==> src/rtl/button_conditioner_pkg.sv <==
// Shared constants and types for the pushbutton conditioner.
// Button indices follow the {s,r,l,d,u} bit order of btn_level.
package button_conditioner_pkg;

    localparam int NUM_BTNS = 5;

    localparam int BTN_U = 0;
    localparam int BTN_D = 1;
    localparam int BTN_L = 2;
    localparam int BTN_R = 3;
    localparam int BTN_S = 4;

    typedef enum logic [1:0] {
        R_IDLE,
        R_DELAY,
        R_REPEAT
    } rpt_state_t;

endpackage

==> src/rtl/button_conditioner_channel.sv <==
// One button: 2-FF synchronizer, debounce filter, press-edge pulse
// and optional auto-repeat. Ports: clk, rst, btn (raw), pulse, level.
module button_channel
    import button_conditioner_pkg::*;
#(
    parameter int DEBOUNCE_CYCLES     = 1_000_000,
    parameter int REPEAT_DELAY_CYCLES = 50_000_000,
    parameter int REPEAT_RATE_CYCLES  = 10_000_000,
    parameter bit RPT_EN              = 1'b1
) (
    input  logic clk,
    input  logic rst,
    input  logic btn,
    output logic pulse,
    output logic level
);

    localparam int DBW = (DEBOUNCE_CYCLES > 1) ?
                         $clog2(DEBOUNCE_CYCLES) : 1;
    localparam int DLW = (REPEAT_DELAY_CYCLES > 1) ?
                         $clog2(REPEAT_DELAY_CYCLES) : 1;
    localparam int RTW = (REPEAT_RATE_CYCLES > 1) ?
                         $clog2(REPEAT_RATE_CYCLES) : 1;
    localparam int RW  = (DLW > RTW) ? DLW : RTW;

    localparam logic [DBW-1:0] DB_LAST  = DBW'(DEBOUNCE_CYCLES - 1);
    localparam logic [RW-1:0]  DLY_LAST = RW'(REPEAT_DELAY_CYCLES - 1);
    localparam logic [RW-1:0]  RATE_LAST = RW'(REPEAT_RATE_CYCLES - 1);

    logic           sync1;
    logic           sync2;
    logic [DBW-1:0] db_cnt;
    logic [RW-1:0]  rc;
    rpt_state_t     state;

    logic accept;
    logic rise;
    logic lvl_next;

    // The press pulse is registered on the same edge that the new
    // stable level is accepted, so btn_level and pulse move together.
    always_comb begin
        accept   = (sync2 != level) && (db_cnt == DB_LAST);
        rise     = accept && sync2;
        lvl_next = accept ? sync2 : level;
    end

    always_ff @(posedge clk) begin
        if (rst) begin
            sync1  <= 1'b0;
            sync2  <= 1'b0;
            level  <= 1'b0;
            db_cnt <= '0;
            rc     <= '0;
            state  <= R_IDLE;
            pulse  <= 1'b0;
        end else begin
            sync1 <= btn;
            sync2 <= sync1;

            if (sync2 == level) begin
                db_cnt <= '0;
            end else if (db_cnt == DB_LAST) begin
                level  <= sync2;
                db_cnt <= '0;
            end else begin
                db_cnt <= db_cnt + DBW'(1);
            end

            pulse <= 1'b0;

            // Release (level about to read 0) wins over repeat expiry.
            case (state)
                R_IDLE: begin
                    if (rise) begin
                        pulse <= 1'b1;
                        rc    <= '0;
                        state <= RPT_EN ? R_DELAY : R_IDLE;
                    end
                end
                R_DELAY: begin
                    if (!lvl_next) begin
                        rc    <= '0;
                        state <= R_IDLE;
                    end else if (rc == DLY_LAST) begin
                        pulse <= 1'b1;
                        rc    <= '0;
                        state <= R_REPEAT;
                    end else begin
                        rc <= rc + RW'(1);
                    end
                end
                R_REPEAT: begin
                    if (!lvl_next) begin
                        rc    <= '0;
                        state <= R_IDLE;
                    end else if (rc == RATE_LAST) begin
                        pulse <= 1'b1;
                        rc    <= '0;
                    end else begin
                        rc <= rc + RW'(1);
                    end
                end
                default: begin
                    rc    <= '0;
                    state <= R_IDLE;
                end
            endcase
        end
    end

endmodule

==> src/rtl/button_conditioner.sv <==
// Five-button conditioner: raw pushbuttons in, one-cycle commands out.
// Ports: clk, rst, btn_{u,d,l,r,s}, pulse_{u,d,l,r,s}, btn_level.
module button_conditioner
    import button_conditioner_pkg::*;
#(
    parameter int             DEBOUNCE_CYCLES     = 1_000_000,
    parameter int             REPEAT_DELAY_CYCLES = 50_000_000,
    parameter int             REPEAT_RATE_CYCLES  = 10_000_000,
    parameter logic [NUM_BTNS-1:0] REPEAT_EN      = 5'b01111
) (
    input  logic                clk,
    input  logic                rst,
    input  logic                btn_u,
    input  logic                btn_d,
    input  logic                btn_l,
    input  logic                btn_r,
    input  logic                btn_s,
    output logic                pulse_u,
    output logic                pulse_d,
    output logic                pulse_l,
    output logic                pulse_r,
    output logic                pulse_s,
    output logic [NUM_BTNS-1:0] btn_level
);

    logic [NUM_BTNS-1:0] raw;
    logic [NUM_BTNS-1:0] pulses;

    assign raw = {btn_s, btn_r, btn_l, btn_d, btn_u};

    for (genvar i = 0; i < NUM_BTNS; i++) begin : g_ch
        button_channel #(
            .DEBOUNCE_CYCLES     (DEBOUNCE_CYCLES),
            .REPEAT_DELAY_CYCLES (REPEAT_DELAY_CYCLES),
            .REPEAT_RATE_CYCLES  (REPEAT_RATE_CYCLES),
            .RPT_EN              (REPEAT_EN[i])
        ) u_ch (
            .clk   (clk),
            .rst   (rst),
            .btn   (raw[i]),
            .pulse (pulses[i]),
            .level (btn_level[i])
        );
    end

    assign pulse_u = pulses[BTN_U];
    assign pulse_d = pulses[BTN_D];
    assign pulse_l = pulses[BTN_L];
    assign pulse_r = pulses[BTN_R];
    assign pulse_s = pulses[BTN_S];

endmodule

==> config.mk <==
export PLATFORM = ihp-sg13g2
export DESIGN_NAME = button_conditioner
export DESIGN_NICKNAME = d
export VERILOG_FILES = /design/src/rtl/button_conditioner_pkg.sv /design/src/rtl/button_conditioner_channel.sv /design/src/rtl/button_conditioner.sv
export SDC_FILE = /design/constraint.sdc
export NUM_CORES = 1
export LEC_CHECK = 0
export BUFFER_PORTS_ARGS = -buffer_cell sg13g2_buf_2
export CAP_MARGIN = 30
export CELL_PAD_IN_SITES_DETAIL_PLACEMENT = 1
export CELL_PAD_IN_SITES_GLOBAL_PLACEMENT = 1
export CORE_UTILIZATION = 46
export CTS_CLUSTER_DIAMETER = 80
export DETAILED_ROUTE_END_ITERATION = 10
export PLACE_DENSITY = 0.84
export SLEW_MARGIN = 15
export SYNTH_ARGS = -nofsm -noshare
export SYNTH_HDL_FRONTEND = slang
export SYNTH_SLANG_ARGS = --single-unit
==> constraint.sdc <==
create_clock -name clk -period 1.39 [get_ports clk]
set_input_delay 0.2085 -clock clk [delete_from_list [all_inputs] [get_ports clk]]
set_output_delay 0.2085 -clock clk [all_outputs]
set_load 0.005 [all_outputs]
==> ihp-sg13g2_excerpts/config.mk <==
# Some lines of ihp-sg13g2/config.mk
# A value set with ?= is a default, which the design's own settings replace.
export DONT_USE_CELLS += \
sg13g2_lgcp_1 \
sg13g2_sighold \
sg13g2_slgcp_1 \
sg13g2_dfrbp_2
export MIN_ROUTING_LAYER    ?= Metal2
export MAX_ROUTING_LAYER    ?= Metal5
==> ihp-sg13g2_excerpts/tech.lef <==
# Some lines of ihp-sg13g2/lef/sg13g2_tech.lef
LAYER Metal2
  TYPE ROUTING ;
  DIRECTION VERTICAL ;
  PITCH 0.48 ;
  WIDTH 0.20 ;
END Metal2
LAYER Metal3
  TYPE ROUTING ;
  DIRECTION HORIZONTAL ;
  PITCH 0.42 ;
  WIDTH 0.20 ;
END Metal3
LAYER Metal4
  TYPE ROUTING ;
  DIRECTION VERTICAL ;
  PITCH 0.48 ;
  WIDTH 0.20 ;
END Metal4
LAYER Metal5
  TYPE ROUTING ;
  DIRECTION HORIZONTAL ;
  PITCH 0.42 ;
  WIDTH 0.20 ;
END Metal5
# Some lines of ihp-sg13g2/lef/sg13g2_stdcell.lef
SITE CoreSite
  CLASS CORE ;
  SIZE 0.48 BY 3.78 ;
END CoreSite
==> ihp-sg13g2_excerpts/setRC.tcl <==
# Some lines of ihp-sg13g2/setRC.tcl
# Resistance in kohm and capacitance in pF, per um of wire. Final timing uses extracted values instead.
set_layer_rc -layer Metal2 -resistance 2.53519E-03 -capacitance 1.69121E-04
set_layer_rc -layer Metal3 -resistance 1.54329E-03 -capacitance 1.82832E-04
set_layer_rc -layer Metal4 -resistance 6.31424E-04 -capacitance 1.66454E-04
set_layer_rc -layer Metal5 -resistance 6.84051E-04 -capacitance 8.57431E-05
set_wire_rc -signal -resistance 2.07259E-03 -capacitance 1.73072E-04
set_wire_rc -clock -resistance 2.48603E-03 -capacitance 1.44812E-04
==> ihp-sg13g2_excerpts/cells.lib <==
/* An excerpt, not the whole library; the values are those that the flow read. Cells: for some kinds
   of gate, the type with the most total area after synthesis (run 1). Some cells of the worst setup
   path after layout (run 1) are included. Delay tables are given for some arcs of that path. Where
   several tables fit an arc's edges, the slowest sets its delay; tables that set no delay on this
   path are left out. Everything else is left out. */
/* ihp-sg13g2/lib/sg13g2_stdcell_typ_1p20V_25C.lib */
library (sg13g2_stdcell_typ_1p20V_25C) {
  delay_model : table_lookup;
  capacitive_load_unit (1,pf);
  leakage_power_unit : "1pW";
  time_unit : "1ns";
  voltage_unit : "1V";
  nom_temperature : 25;
  nom_voltage : 1.2;
  operating_conditions (sg13g2_stdcell_typ_1p20V_25C) {
    process : 1;
    temperature : 25;
    voltage : 1.2;
  }
  lu_table_template (TIMING_DELAY_7x7ds1) {
    variable_1 : input_net_transition;
    variable_2 : total_output_net_capacitance;
  }
  cell (sg13g2_a221oi_1) {
    area : 14.5152;
    pin (Y) {
      direction : "output";
      function : "!((A1*A2)+(B1*B2)+C1)";
      max_capacitance : 0.3;
      timing () {
        related_pin : "B1";
        timing_sense : negative_unate;
        timing_type : combinational;
        when : "(A1 * !A2 * B2 * !C1)";
        cell_rise (TIMING_DELAY_7x7ds1) {
          index_1 ("0.0186, 0.0966, 0.174, 0.3294, 0.6408, 1.263, 2.5074");
          index_2 ("0.001, 0.0234, 0.039, 0.0648, 0.108, 0.18, 0.3");
          values ( \
            "0.0954356, 0.296232, 0.433787, 0.660945, 1.04095, 1.67418, 2.72955", \
            "0.122105, 0.32595, 0.464102, 0.691878, 1.0722, 1.70558, 2.76193", \
            "0.141586, 0.351917, 0.490416, 0.718543, 1.0994, 1.73289, 2.78956", \
            "0.169938, 0.40228, 0.54362, 0.772564, 1.15366, 1.78748, 2.84372", \
            "0.207464, 0.48954, 0.64349, 0.881386, 1.26593, 1.90095, 2.95675", \
            "0.254606, 0.618826, 0.801697, 1.06937, 1.4767, 2.12261, 3.17955", \
            "0.323366, 0.80188, 1.03714, 1.36095, 1.83484, 2.5348, 3.6255" \
          );
        }
      }
    }
    pin (A1) {
      direction : "input";
      capacitance : 0.00296655;
    }
    pin (A2) {
      direction : "input";
      capacitance : 0.00300247;
    }
    pin (B1) {
      direction : "input";
      capacitance : 0.00292453;
    }
    pin (B2) {
      direction : "input";
      capacitance : 0.00302059;
    }
    pin (C1) {
      direction : "input";
      capacitance : 0.0028559;
    }
  }
  cell (sg13g2_dfrbpq_1) {
    area : 48.9888;
    cell_leakage_power : 510.516;
    pin (Q) {
      direction : "output";
      function : "IQ";
      max_capacitance : 0.3;
    }
    pin (CLK) {
      direction : "input";
      capacitance : 0.00276968;
    }
    pin (D) {
      direction : "input";
      capacitance : 0.00141962;
    }
    pin (RESET_B) {
      direction : "input";
      capacitance : 0.00508666;
    }
    ff (IQ,IQN) {
      clear : "RESET_B'";
      clocked_on : "CLK";
      next_state : "D";
    }
  }
  cell (sg13g2_nand4_1) {
    area : 10.8864;
    pin (Y) {
      direction : "output";
      function : "!(A*B*C*D)";
      max_capacitance : 0.3;
      timing () {
        related_pin : "D";
        timing_sense : negative_unate;
        timing_type : combinational;
        cell_fall (TIMING_DELAY_7x7ds1) {
          index_1 ("0.0186, 0.0966, 0.174, 0.3294, 0.6408, 1.263, 2.5074");
          index_2 ("0.001, 0.0234, 0.039, 0.0648, 0.108, 0.18, 0.3");
          values ( \
            "0.0829563, 0.26089, 0.383439, 0.585524, 0.924268, 1.4886, 2.429", \
            "0.108794, 0.289985, 0.412895, 0.615797, 0.954387, 1.51909, 2.45905", \
            "0.1265, 0.313436, 0.436884, 0.639755, 0.978807, 1.54337, 2.48389", \
            "0.15249, 0.354015, 0.480567, 0.684932, 1.02435, 1.58912, 2.53059", \
            "0.187634, 0.422377, 0.557601, 0.77073, 1.11463, 1.68012, 2.62139", \
            "0.228723, 0.531543, 0.685669, 0.918641, 1.28188, 1.86062, 2.80524", \
            "0.284925, 0.693449, 0.885356, 1.15815, 1.56272, 2.18255, 3.1595" \
          );
        }
      }
    }
    pin (A) {
      direction : "input";
      capacitance : 0.00287103;
    }
    pin (B) {
      direction : "input";
      capacitance : 0.00301034;
    }
    pin (C) {
      direction : "input";
      capacitance : 0.00302907;
    }
    pin (D) {
      direction : "input";
      capacitance : 0.00299934;
    }
  }
  cell (sg13g2_nor2_1) {
    area : 7.2576;
    cell_leakage_power : 82.9235;
    pin (Y) {
      direction : "output";
      function : "!(A+B)";
      max_capacitance : 0.3;
    }
    pin (A) {
      direction : "input";
      capacitance : 0.00304068;
    }
    pin (B) {
      direction : "input";
      capacitance : 0.00291906;
    }
  }
  cell (sg13g2_xnor2_1) {
    area : 14.5152;
    cell_leakage_power : 194.767;
    pin (Y) {
      direction : "output";
      function : "!(A^B)";
      max_capacitance : 0.3;
    }
    pin (A) {
      direction : "input";
      capacitance : 0.00562179;
    }
    pin (B) {
      direction : "input";
      capacitance : 0.00508831;
    }
  }
}
Use of the excerpt's cells after synthesis (run 1)
{ "synth_cell_usage": {"columns": ["lib_cell", "count", "total_area_um2"], "rows": [
  ["dfrbpq_1", 232, 11365.4],
  ["xnor2_1", 87, 1262.8],
  ["nor2_1", 161, 1168.5],
  ["nand4_1", 68, 740.3],
  ["a221oi_1", 21, 304.8],
  ["other types (28)", 869, 8414.8],
  ["all cells", 1438, 23256.6]
]} }

Slew, load and delay along the final worst setup path (run 1)
With extracted wires. A load is pins plus wire; the timer also models wire resistance, so a delay can differ from the table's value at that load.
{ "layout_path_start": {"path_kind": "register to register", "launch_clk_at_ns": 0.2932} }
{ "layout_arcs": {"columns": ["lib_cell", "pins", "edges", "input_wire_delay_ns", "input_transition_ns", "output_load_pF", "cell_delay_ns"], "rows": [
  ["dfrbpq_2", "CLK -> Q", "rise -> rise", 0.0000, 0.0245, 0.0105, 0.1852],
  ["nand4_1", "D -> Y", "rise -> fall", 0.0001, 0.0356, 0.0138, 0.1908],
  ["nor4_2", "C -> Y", "fall -> rise", 0.0002, 0.1815, 0.0063, 0.1652],
  ["buf_2", "A -> X", "rise -> rise", 0.0001, 0.1283, 0.0263, 0.1429],
  ["nand4_1", "A -> Y", "rise -> fall", 0.0001, 0.0654, 0.0111, 0.1554],
  ["buf_1", "A -> X", "fall -> fall", 0.0001, 0.1548, 0.0140, 0.1337],
  ["buf_8", "A -> X", "fall -> fall", 0.0002, 0.0545, 0.0300, 0.0902],
  ["a21o_1", "A2 -> X", "fall -> fall", 0.0005, 0.0272, 0.0107, 0.1320],
  ["a221oi_1", "B1 -> Y", "fall -> rise", 0.0002, 0.0489, 0.0075, 0.1647],
  ["a21o_1", "B1 -> X", "rise -> rise", 0.0001, 0.1599, 0.0108, 0.1348]
]} }
{ "layout_capture": {"arrival_ns": 1.7899, "required_time_ns": 1.5568, "slack_ns": -0.2331} }

==> results.sh, run 1 <==
export IMPL_outcome="complete, but fails checks"
export IMPL_violations="setup timing"
export IMPL_placed_cells_incl_taps=1893
export IMPL_ys_warn_count=1
export IMPL_synthXorXnorAreaFrac=0.0886
export IMPL_core_area_um2=50000
export IMPL_worst_path_buf_inv=3
export IMPL_tightest_slew_ns=0.311
export IMPL_vias_per_cell=5.83
export IMPL_rows=59
export IMPL_syn_area_um2=23300
export IMPL_io_buffers=16
export IMPL_clock_skew_ns=0.0110
export IMPL_drt_pass1_iterations=5
export IMPL_cp_max_fo=5
export IMPL_start_util=0.465
export IMPL_endpoint="g_ch[3].u_ch.rc[20]"
export IMPL_hold_violations=0
export IMPL_cts_made_buffers=39
export IMPL_fillers=3316
export IMPL_design_die_area_um2=67500
export IMPL_grt_pass1_vias=12000
export IMPL_cp_required_ns=1.56
export IMPL_ant_nets=0
export IMPL_relSlewSlack=0.876
export IMPL_setup_ws_ns=-0.233
export IMPL_die_h_um=260
export IMPL_layout_commonest_cell="buf_1"
export IMPL_synthCells=1438
export IMPL_slowest_stage="dfrbpq_2"
export IMPL_drv_fanout=0
export IMPL_rsz0062_at_grt="yes"
export IMPL_path_clk_slew_ns=0.03
export IMPL_nNetsFinal=2031
export IMPL_max_stage_delay_ns=0.19
export IMPL_power_density_nw_per_um2=500
export IMPL_crit_start="g_ch[3].u_ch.db_cnt[0]"
export IMPL_antenna_found_initial=0
export IMPL_fin_crit_sh=1.17
export IMPL_end_kind="flip-flop"
export IMPL_r2r_cells=9
export IMPL_drv_cap=0
export IMPL_finalPower_mw=15.2
export IMPL_critPathTopFamily="simple AND/OR/NAND/NOR gates"
export IMPL_slew_viol_final=0
export IMPL_finalWeightedCongestion=0.464
export IMPL_min_period_ns=1.62
export IMPL_die_w_um=260
export IMPL_worst_path_stages=9
export IMPL_fmax_mhz=616
export IMPL_clock_latency_ns=0.30
export IMPL_grt_util_all_layers=0.0893
export IMPL_htreeDepth=3
export IMPL_postSynthAreaPerCell_um2=16.2
export IMPL_synth_compound_area_frac=0.0878
export IMPL_drt_iter0_markers=695
export IMPL_wl_um=49800
export IMPL_grt_overflow=0
export IMPL_final_cell_mix="buf_1, tiehi, dfrbpq_1"
export IMPL_antenna_cells=0
export IMPL_grt_max_degree=9
export IMPL_rr_endpoint="g_ch[3].u_ch.rc[20]"
export IMPL_synthToLayoutAreaGrowth_pct=30.7
export IMPL_holdBufCountCts=0
export IMPL_irDropWorstVdd_mv=15.5
export IMPL_cts_tree="done"
export IMPL_yosysSeqAreaShare=0.489
export IMPL_grt_pass1_wl_um=75400
export IMPL_io_pins=17
export IMPL_synthMuxAreaShare=0.000780
export IMPL_rr_startpoint="g_ch[3].u_ch.db_cnt[0]"
export IMPL_r2r_slack_ns=-0.23
export IMPL_final_cells=2028
export IMPL_cp_arrival_ns=1.79
export IMPL_routedWlPerCell_um=24.5
export IMPL_hpwl_um=33200
export IMPL_synth_comb_area_leader="simple AND/OR/NAND/NOR gates"
export IMPL_layout_drive_gt1_share=0.173
export IMPL_root_buffer="buf_8"
export IMPL_startpoint_type="flip-flop"
export IMPL_yosys_cell_types_count=33
export IMPL_synth_seq_cells=232
export IMPL_power_leakage_nw=1160
export IMPL_synth_flop_cell="dfrbpq_1"
export IMPL_taps=0
export IMPL_worstSetupPathType="reg -> reg"
export IMPL_setup_viol=109
export IMPL_cts_sinks=232
export IMPL_clockBufferDepth=3
export IMPL_synth_simple_gate_area_frac=0.281
export IMPL_route_detailed_drc=0
export IMPL_hold_path_class="in -> reg"
export IMPL_path_cells="nand4_1, nor4_2, buf_2, nand4_1, buf_1, buf_8, a21o_1, a221oi_1, a21o_1"
export IMPL_route_vias_total=11800
-- cells by family after synthesis --
family | count (synthesis)
other | 1
buffers and inverters | 164
AO/OA/AOI/OAI | 201
multiplexers | 1
AND/OR/NAND/NOR | 697
flip-flops | 232
XOR/XNOR | 142
-- how the worst min path moves through the flow --
stage,startpoint,endpoint,cells after the start
finish,btn_s,g_ch[4].u_ch.sync1,2
CTS,btn_s,g_ch[4].u_ch.sync1,2
global route,btn_s,g_ch[4].u_ch.sync1,2
floorplan,g_ch[0].u_ch.sync1,g_ch[0].u_ch.sync2,1
global placement,g_ch[3].u_ch.sync1,g_ch[3].u_ch.sync2,1
detailed placement,g_ch[4].u_ch.sync1,g_ch[4].u_ch.sync2,1
-- cell usage after synthesis (11+ instances only) --
library cell  count  area share
buf_2            18      0.0070
or2_1            20      0.0078
o21ai_1          61       0.024
and4_1           26       0.016
or3_1            40       0.022
a221oi_1         21       0.013
inv_1            51       0.012
nand4_1          68       0.032
xor2_1           55       0.034
a21oi_1          87       0.034
nand3_1          70       0.027
dfrbpq_1        232        0.49
nor4_1           17      0.0080
and3_1           12      0.0066
nor2b_1          27       0.011
nor3_1           42       0.016
nand2b_1         24      0.0094
xnor2_1          87       0.054
a21o_1           16      0.0087
a22oi_1          11      0.0051
nor2_1          161       0.050
nand3b_1         15      0.0082
nand2_1         101       0.032
and2_1           50       0.020
buf_1            87       0.027
-- final cells by class --
type / instances / area [um^2] / share of cell area
multi-input combinational: 1041 / 11400 / 0.375
clock inverter: 4 / 29.0 / 0.000955
timing repair buffer: 427 / 3950 / 0.130
clock buffer: 41 / 1660 / 0.0547
tie: 232 / 1680 / 0.0554
sequential: 232 / 11400 / 0.375
inverter: 51 / 279 / 0.00919
-- metal layers --
layer	GRT usage	vias to the layer above	share of wire	routed length (um)
Metal1	-	6095	-	-
Metal2	0.250	5378	0.59	29500
Metal3	0.121	344	0.36	18100
Metal4	0.00102	2	0.043	2150
Metal5	0	-	0.00044	22
-- power breakdown --
| part | internal (mW) | switching, mW | total, mW |
|---|---|---|---|
| clock network | 3.83 | 2.05 | 5.88 |
| logic | 0.0659 | 0.170 | 0.236 |
| registers | 9.07 | 0.00520 | 9.07 |
-- timing repair --
item	in CTS	in global routing
setup buffers	44	57
gates resized for setup	118	142
pin swaps	85	115
setup endpoints to repair	108	169
-- state kept, by name (all words and copies together) (netlist names) --
signal            count
g_ch.u_ch.db_cnt    100
g_ch.u_ch.level       5
g_ch.u_ch.pulse       5
g_ch.u_ch.rc        104
g_ch.u_ch.state       8
g_ch.u_ch.sync1       5
g_ch.u_ch.sync2       5
-- per-stage QoR --
stage                     setup TNS, ns  hold slack (ns)  cell area [um^2]  utilization  setup WS, ns
after floorplan                  -0.724            0.246             25000            -       -0.0546
after global placement            -1.93            0.248             26700        0.534       -0.0667
after detailed placement          -6.79            0.253             26700        0.534        -0.169
after CTS                         -2.71           0.0434             29300        0.587       -0.0822
after global routing             -20.81           0.0315             30400        0.608        -0.336
final                             -7.84           0.0644             30400        0.608        -0.233
(Power assumes the default switching activity.)
==> run 2: changes to the inputs <==
- CORE_ASPECT_RATIO: default -> 1.75
==> run 2 against run 1 <==
The run still ends with setup timing unresolved; power increased by 3.3%; maximum frequency increased by 2.5%; largest cell class is now multi-input gates; largest power group unchanged; first-iteration DRC count increased by 18%; count of clock-buffer cells in the layout unchanged; register-to-register slack improved by 0.04 ns; via count increased by 4.6%.
==> results.sh, run 2 (synthesis gave the netlist of run 1 again) <==
export IMPL_outcome="complete, but fails checks"
export IMPL_violations="setup timing"
export IMPL_die_h_um=332
export IMPL_min_path_cells=2
export IMPL_cp_max_fo=4
export IMPL_clockBufferDepth=3
export IMPL_place_ws_ns=-0.174
export IMPL_grt_max_degree=9
export IMPL_drv_fanout=0
export IMPL_hold_violations=0
export IMPL_regMostFlops="g_ch.u_ch.rc"
export IMPL_grt_pass1_vias=11500
export IMPL_cts_sinks=232
export IMPL_grt_busiest_layer="Metal2"
export IMPL_vias_per_cell=6.04
export IMPL_largest_reg_flops=104
export IMPL_tightest_slew_ns=0.332
export IMPL_worstSetupPathType="reg -> reg"
export IMPL_utilization=0.616
export IMPL_rr_endpoint="g_ch[0].u_ch.rc[19]"
export IMPL_start_util=0.466
export IMPL_route_detailed_drc=0
export IMPL_rows=78
export IMPL_grtUsagemetal4=0.00922
export IMPL_clock_skew_ns=0.00643
export IMPL_end_kind="flip-flop"
export IMPL_rsz0062_at_grt="yes"
export IMPL_synthToLayoutAreaGrowth_pct=32.4
export IMPL_design_die_area_um2=68100
export IMPL_rr_startpoint="g_ch[0].u_ch.rc[19]"
export IMPL_fmax_mhz=632
export IMPL_grt_pass1_wl_um=76400
export IMPL_startpoint_type="flip-flop"
export IMPL_power_density_nw_per_um2=510
export IMPL_hpwl_um=34900
export IMPL_irDropWorstVdd_mv=8.13
export IMPL_relSlewSlack=0.868
export IMPL_grt_util_all_layers=0.0937
export IMPL_nNetsFinal=2052
export IMPL_die_w_um=205
export IMPL_power_leakage_nw=1130
export IMPL_hold_start="btn_u"
export IMPL_routedWlPerCell_um=26.5
export IMPL_clock_latency_ns=0.26
export IMPL_route_vias_total=12400
export IMPL_final_cell_mix="buf_1, tiehi, dfrbpq_1"
export IMPL_hold_path_end="g_ch[0].u_ch.sync1"
export IMPL_core_area_um2=50000
export IMPL_antenna_found_initial=0
export IMPL_finalWeightedCongestion=0.457
export IMPL_layout_drive_gt1_share=0.177
export IMPL_min_period_ns=1.58
export IMPL_grtUsagemetal3=0.0969
export IMPL_setup_viol=100
export IMPL_cp_required_ns=1.51
export IMPL_r2r_cells=17
export IMPL_hold_path_class="in -> reg"
export IMPL_drv_cap=0
export IMPL_antenna_cells=0
export IMPL_cts_tree="done"
export IMPL_largestRegisters="g_ch.u_ch.rc: 104 flops, g_ch.u_ch.db_cnt: 100 flops, g_ch.u_ch.state: 8 flops"
export IMPL_layout_commonest_cell="buf_1"
export IMPL_slew_viol_final=0
export IMPL_taps=0
export IMPL_grt_use_metal2=0.290
export IMPL_path_clk_slew_ns=0.02
export IMPL_fillers=3317
export IMPL_setup_ws_ns=-0.193
export IMPL_root_buffer="buf_16"
export IMPL_fin_crit_sh=1.14
export IMPL_htreeDepth=3
export IMPL_r2r_slack_ns=-0.19
export IMPL_io_buffers=16
export IMPL_io_pins=17
export IMPL_ant_nets=0
export IMPL_cts_made_buffers=38
export IMPL_grt_overflow=0
export IMPL_cp_arrival_ns=1.71
export IMPL_wl_um=54300
export IMPL_drt_pass1_iterations=5
export IMPL_drt_iter0_markers=823
-- run 2: cell types whose count changed in the layout (fill, tap and decap cells not counted), moves of 3 or more --
cell | previous run | this run
buf_1 | 296 | 317
buf_4 | 14 | 20
dfrbpq_2 | 20 | 23
nand2_1 | 86 | 89
buf_8 | 46 | 28
a21oi_1 | 34 | 31
nor4_1 | 12 | 9
inv_1 | 52 | 49
nand2_2 | 15 | 12
buf_16 | 32 | 44
nor4_2 | 13 | 16
a21oi_2 | 58 | 61
dfrbpq_1 | 212 | 209
-- run 2: what timing repair did --
action | in CTS | in global routing
pin swaps | 91 | 128
setup endpoints to repair | 118 | 146
gates resized for setup | 104 | 152
setup buffers | 40 | 80
hold buffers | 0 | 0
-- run 2: how the worst max path moves through the flow --
stage,start,end,cells past startpoint
floorplan,g_ch[3].u_ch.db_cnt[0],g_ch[3].u_ch.rc[8],10
global placement,g_ch[3].u_ch.rc[5],g_ch[3].u_ch.rc[13],10
finish,g_ch[0].u_ch.rc[19],g_ch[0].u_ch.rc[19],17
detailed placement,g_ch[2].u_ch.db_cnt[10],g_ch[2].u_ch.rc[5],9
CTS,g_ch[3].u_ch.rc[0],g_ch[3].u_ch.rc[22],10
global route,g_ch[0].u_ch.rc[19],g_ch[0].u_ch.rc[19],17
-- run 2: routing by layer --
layer	routed length (um)	up-vias
Metal1	-	6119
Metal2	34500	5738
Metal3	15600	498
Metal4	4190	2
Metal5	15	-
-- run 2: cell type report --
cell class	instances	area, um^2	share of cell area
multi-input combinational	1041	11400	0.371
sequential	232	11400	0.371
timing repair buffer	449	4120	0.134
clock buffer	41	1860	0.0604
tie	232	1680	0.0547
inverter	51	281	0.00913
-- run 2: stage by stage --
| step | hold slack [ns] | cell area (um^2) | instances | power (mW) | setup TNS, ns |
|---|---|---|---|---|---|
| final | 0.101 | 30800 | 2046 | 15.7 | -8.27 |
| after detailed placement | 0.250 | 26800 | 1893 | 9.32 | -7.02 |
| after CTS | 0.0657 | 29500 | 1972 | 15.7 | -2.39 |
| after floorplan | 0.246 | 25000 | 1669 | 9.27 | -0.724 |
| after global placement | 0.249 | 26800 | 1893 | 9.32 | -0.977 |
| after global routing | 0.0598 | 30800 | 2046 | 16.0 | -18.93 |
-- run 2: power by group --
part | switching, mW | internal [mW]
sequential | 0.00749 | 9.07
clock | 2.10 | 4.29
combinational | 0.171 | 0.0529
total | 2.28 | 13.4
-- run 2: critical path, stage by stage, from the launching register on --
cell,delay (ns)
dfrbpq_2,0.20
buf_1,0.08
buf_1,0.07
buf_1,0.08
buf_1,0.08
buf_1,0.08
buf_1,0.07
buf_1,0.07
buf_1,0.08
buf_1,0.08
buf_1,0.07
buf_1,0.07
buf_1,0.07
buf_1,0.07
buf_1,0.07
buf_1,0.07
xnor2_1,0.07
a21oi_1,0.08
==> run 3: changes to the inputs <==
- ABC_AREA: default -> 1
- CORE_UTILIZATION: 46 -> 45
==> run 3 against run 2 <==
The run still ends with setup timing unresolved; sequential power about the same; utilization up 9.3 points; routed wire length up 56%; highest routed layer unchanged.
==> results.sh, run 3 <==
export IMPL_outcome="complete, but fails checks"
export IMPL_violations="setup timing"
export IMPL_rsz0062_at_grt="yes"
export IMPL_vias_per_cell=6.53
export IMPL_max_stage_delay_ns=0.19
export IMPL_rr_startpoint="g_ch[2].u_ch.db_cnt[0]"
export IMPL_synthCells=1403
export IMPL_drt_pass1_iterations=5
export IMPL_slew_viol_final=0
export IMPL_nNetsFinal=2354
export IMPL_worstSetupPathType="reg -> reg"
export IMPL_r2r_cells=18
export IMPL_grt_max_degree=9
export IMPL_r2r_slack_ns=-0.54
export IMPL_synth_top_area_frac=0.542
export IMPL_yosys_cell_types_count=30
export IMPL_rr_endpoint="g_ch[2].u_ch.rc[16]"
export IMPL_die_h_um=321
export IMPL_core_area_um2=46100
export IMPL_hold_path_class="in -> reg"
export IMPL_wl_um=84600
export IMPL_synth_area_leaders="dfrbpq_1, nor2_1, nor3_1"
export IMPL_hold_violations=0
export IMPL_taps=0
export IMPL_grt_util_all_layers=0.152
export IMPL_htreeDepth=3
export IMPL_endpoint="g_ch[2].u_ch.rc[16]"
export IMPL_final_cell_mix="buf_1, tiehi, dfrbpq_1"
export IMPL_power_leakage_nw=749
export IMPL_ant_nets=0
export IMPL_finalPower_mw=16.1
export IMPL_routedWlPerCell_um=36.0
export IMPL_tightest_slew_ns=0.315
export IMPL_end_kind="flip-flop"
export IMPL_place_ws_ns=-0.417
export IMPL_holdBufCountCts=0
export IMPL_start_util=0.454
export IMPL_drv_cap=0
export IMPL_cpMostUsedCell="nand2_2"
export IMPL_ys_warn_count=1
export IMPL_synth_flop_cell="dfrbpq_1"
export IMPL_regMostFlops="g_ch.u_ch.rc"
export IMPL_syn_area_um2=21000
export IMPL_path_clk_slew_ns=0.03
export IMPL_fmax_mhz=517
export IMPL_slowest_stage="dfrbpq_2"
export IMPL_yosysSeqAreaShare=0.542
export IMPL_place_area_um2=26000
export IMPL_startpoint_type="flip-flop"
export IMPL_min_period_ns=1.93
export IMPL_holdWs_ns=0.112
export IMPL_setup_ws_ns=-0.544
export IMPL_finalWeightedCongestion=0.472
export IMPL_grt_pass1_wl_um=109000
export IMPL_largest_reg_flops=104
export IMPL_relSlewSlack=0.874
export IMPL_drv_fanout=0
export IMPL_grt_overflow=0
export IMPL_power_density_nw_per_um2=493
export IMPL_cts_sinks=232
export IMPL_design_die_area_um2=63500
export IMPL_layout_drive_gt1_share=0.307
export IMPL_io_pins=17
export IMPL_fin_area_um2=32700
export IMPL_synth_most_common_cell="nor2_1"
export IMPL_yosys_area_top_type="dfrbpq_1"
export IMPL_setup_viol=165
export IMPL_clockBufferDepth=3
export IMPL_synth_top_cells_by_count="nor2_1, dfrbpq_1, inv_1"
export IMPL_antenna_found_initial=0
export IMPL_crit_start="g_ch[2].u_ch.db_cnt[0]"
export IMPL_clock_latency_ns=0.27
export IMPL_root_buffer="buf_16"
export IMPL_path_cells="nand2_2, nor3_2, buf_2, nand2_2, nor2b_2, nand2_2, buf_2, o21ai_1, buf_2, buf_8, buf_8, nand2_2, nand2_2, inv_2, a21oi_2, inv_4, buf_8, a221oi_1"
export IMPL_drt_iter0_markers=1491
export IMPL_io_buffers=16
export IMPL_cp_max_fo=4
export IMPL_antenna_cells=0
export IMPL_route_detailed_drc=0
export IMPL_cp_arrival_ns=2.04
export IMPL_hpwl_um=33800
export IMPL_rows=75
export IMPL_synthToLayoutAreaGrowth_pct=56.0
export IMPL_die_w_um=198
export IMPL_irDropWorstVdd_mv=11.1
export IMPL_cts_tree="done"
export IMPL_grt_pass1_vias=14100
export IMPL_fin_crit_sh=1.39
export IMPL_utilization=0.709
export IMPL_synth_seq_cells=232
export IMPL_layout_commonest_cell="buf_1"
export IMPL_clock_skew_ns=0.0101
export IMPL_cp_required_ns=1.49
export IMPL_postSynthAreaPerCell_um2=14.9
export IMPL_largestRegisters="g_ch.u_ch.rc: 104 flops, g_ch.u_ch.db_cnt: 100 flops, g_ch.u_ch.state: 8 flops"
export IMPL_route_vias_total=15300
export IMPL_cts_made_buffers=38
==> run 3: final cells by class <==
cell class	count	area (um^2)
multi-input combinational	929	10000
clock buffer	41	1860
tie	232	1680
fill	3070	13400
inverter	209	1370
sequential	232	11400
timing repair buffer	705	6330
==> run 3: how the worst min path moves through the flow <==
stage	startpoint	to	slack, ns	cells after the start
detailed placement	g_ch[1].u_ch.sync1	g_ch[1].u_ch.sync2	0.26	1
global route	btn_l	g_ch[2].u_ch.sync1	0.08	2
CTS	btn_u	g_ch[0].u_ch.sync1	0.08	2
global placement	g_ch[0].u_ch.sync1	g_ch[0].u_ch.sync2	0.25	1
floorplan	g_ch[0].u_ch.sync1	g_ch[0].u_ch.sync2	0.25	1
finish	btn_u	g_ch[0].u_ch.sync1	0.11	2
==> run 3: cells by family (layout without fill, tap and decap cells) <==
family	count (synthesis)	after routing	share of synthesized area
AND/OR/NAND/NOR	828	828	0.342
other	1	232	0.000346
XOR/XNOR	18	18	0.0125
buffers and inverters	241	955	0.0661
AO/OA/AOI/OAI	83	83	0.0372
flip-flops	232	232	0.542
==> run 3: timing repair <==
| action | in CTS | in global routing |
|---|---|---|
| resized for setup | 251 | 371 |
| setup buffers | 269 | 135 |
| endpoints found under the setup margin | 152 | 212 |
| pin swaps | 102 | 189 |
==> run 3: power breakdown <==
group	internal (mW)	switching, mW
combinational	0.0887	0.253
sequential	9.06	0.00794
clock	4.30	2.40
total	13.5	2.66
==> run 3: critical path, delay by kind of cell, from the launching register on <==
family	cells	cell delay, ns
AND/OR/NAND/NOR	7	0.55
buffers and inverters	8	0.72
flip-flops	1	0.19
AO/OA/AOI/OAI	3	0.33
==> run 3: through the flow <==
step	TNS [ns]	cells
floorplan	-3.33	1634
global placement	-15.64	2057
detailed placement	-26.25	2058
CTS	-24.78	2352
global route	-76.92	2348
finish	-58.23	2348
==> run 3: metal layers <==
layer,vias up,global-route usage,wire [um]
Metal2,7577,0.471,47700
Metal4,13,0.0311,13400
Metal5,-,0,44
Metal3,1329,0.143,23600
Metal1,6416,-,-
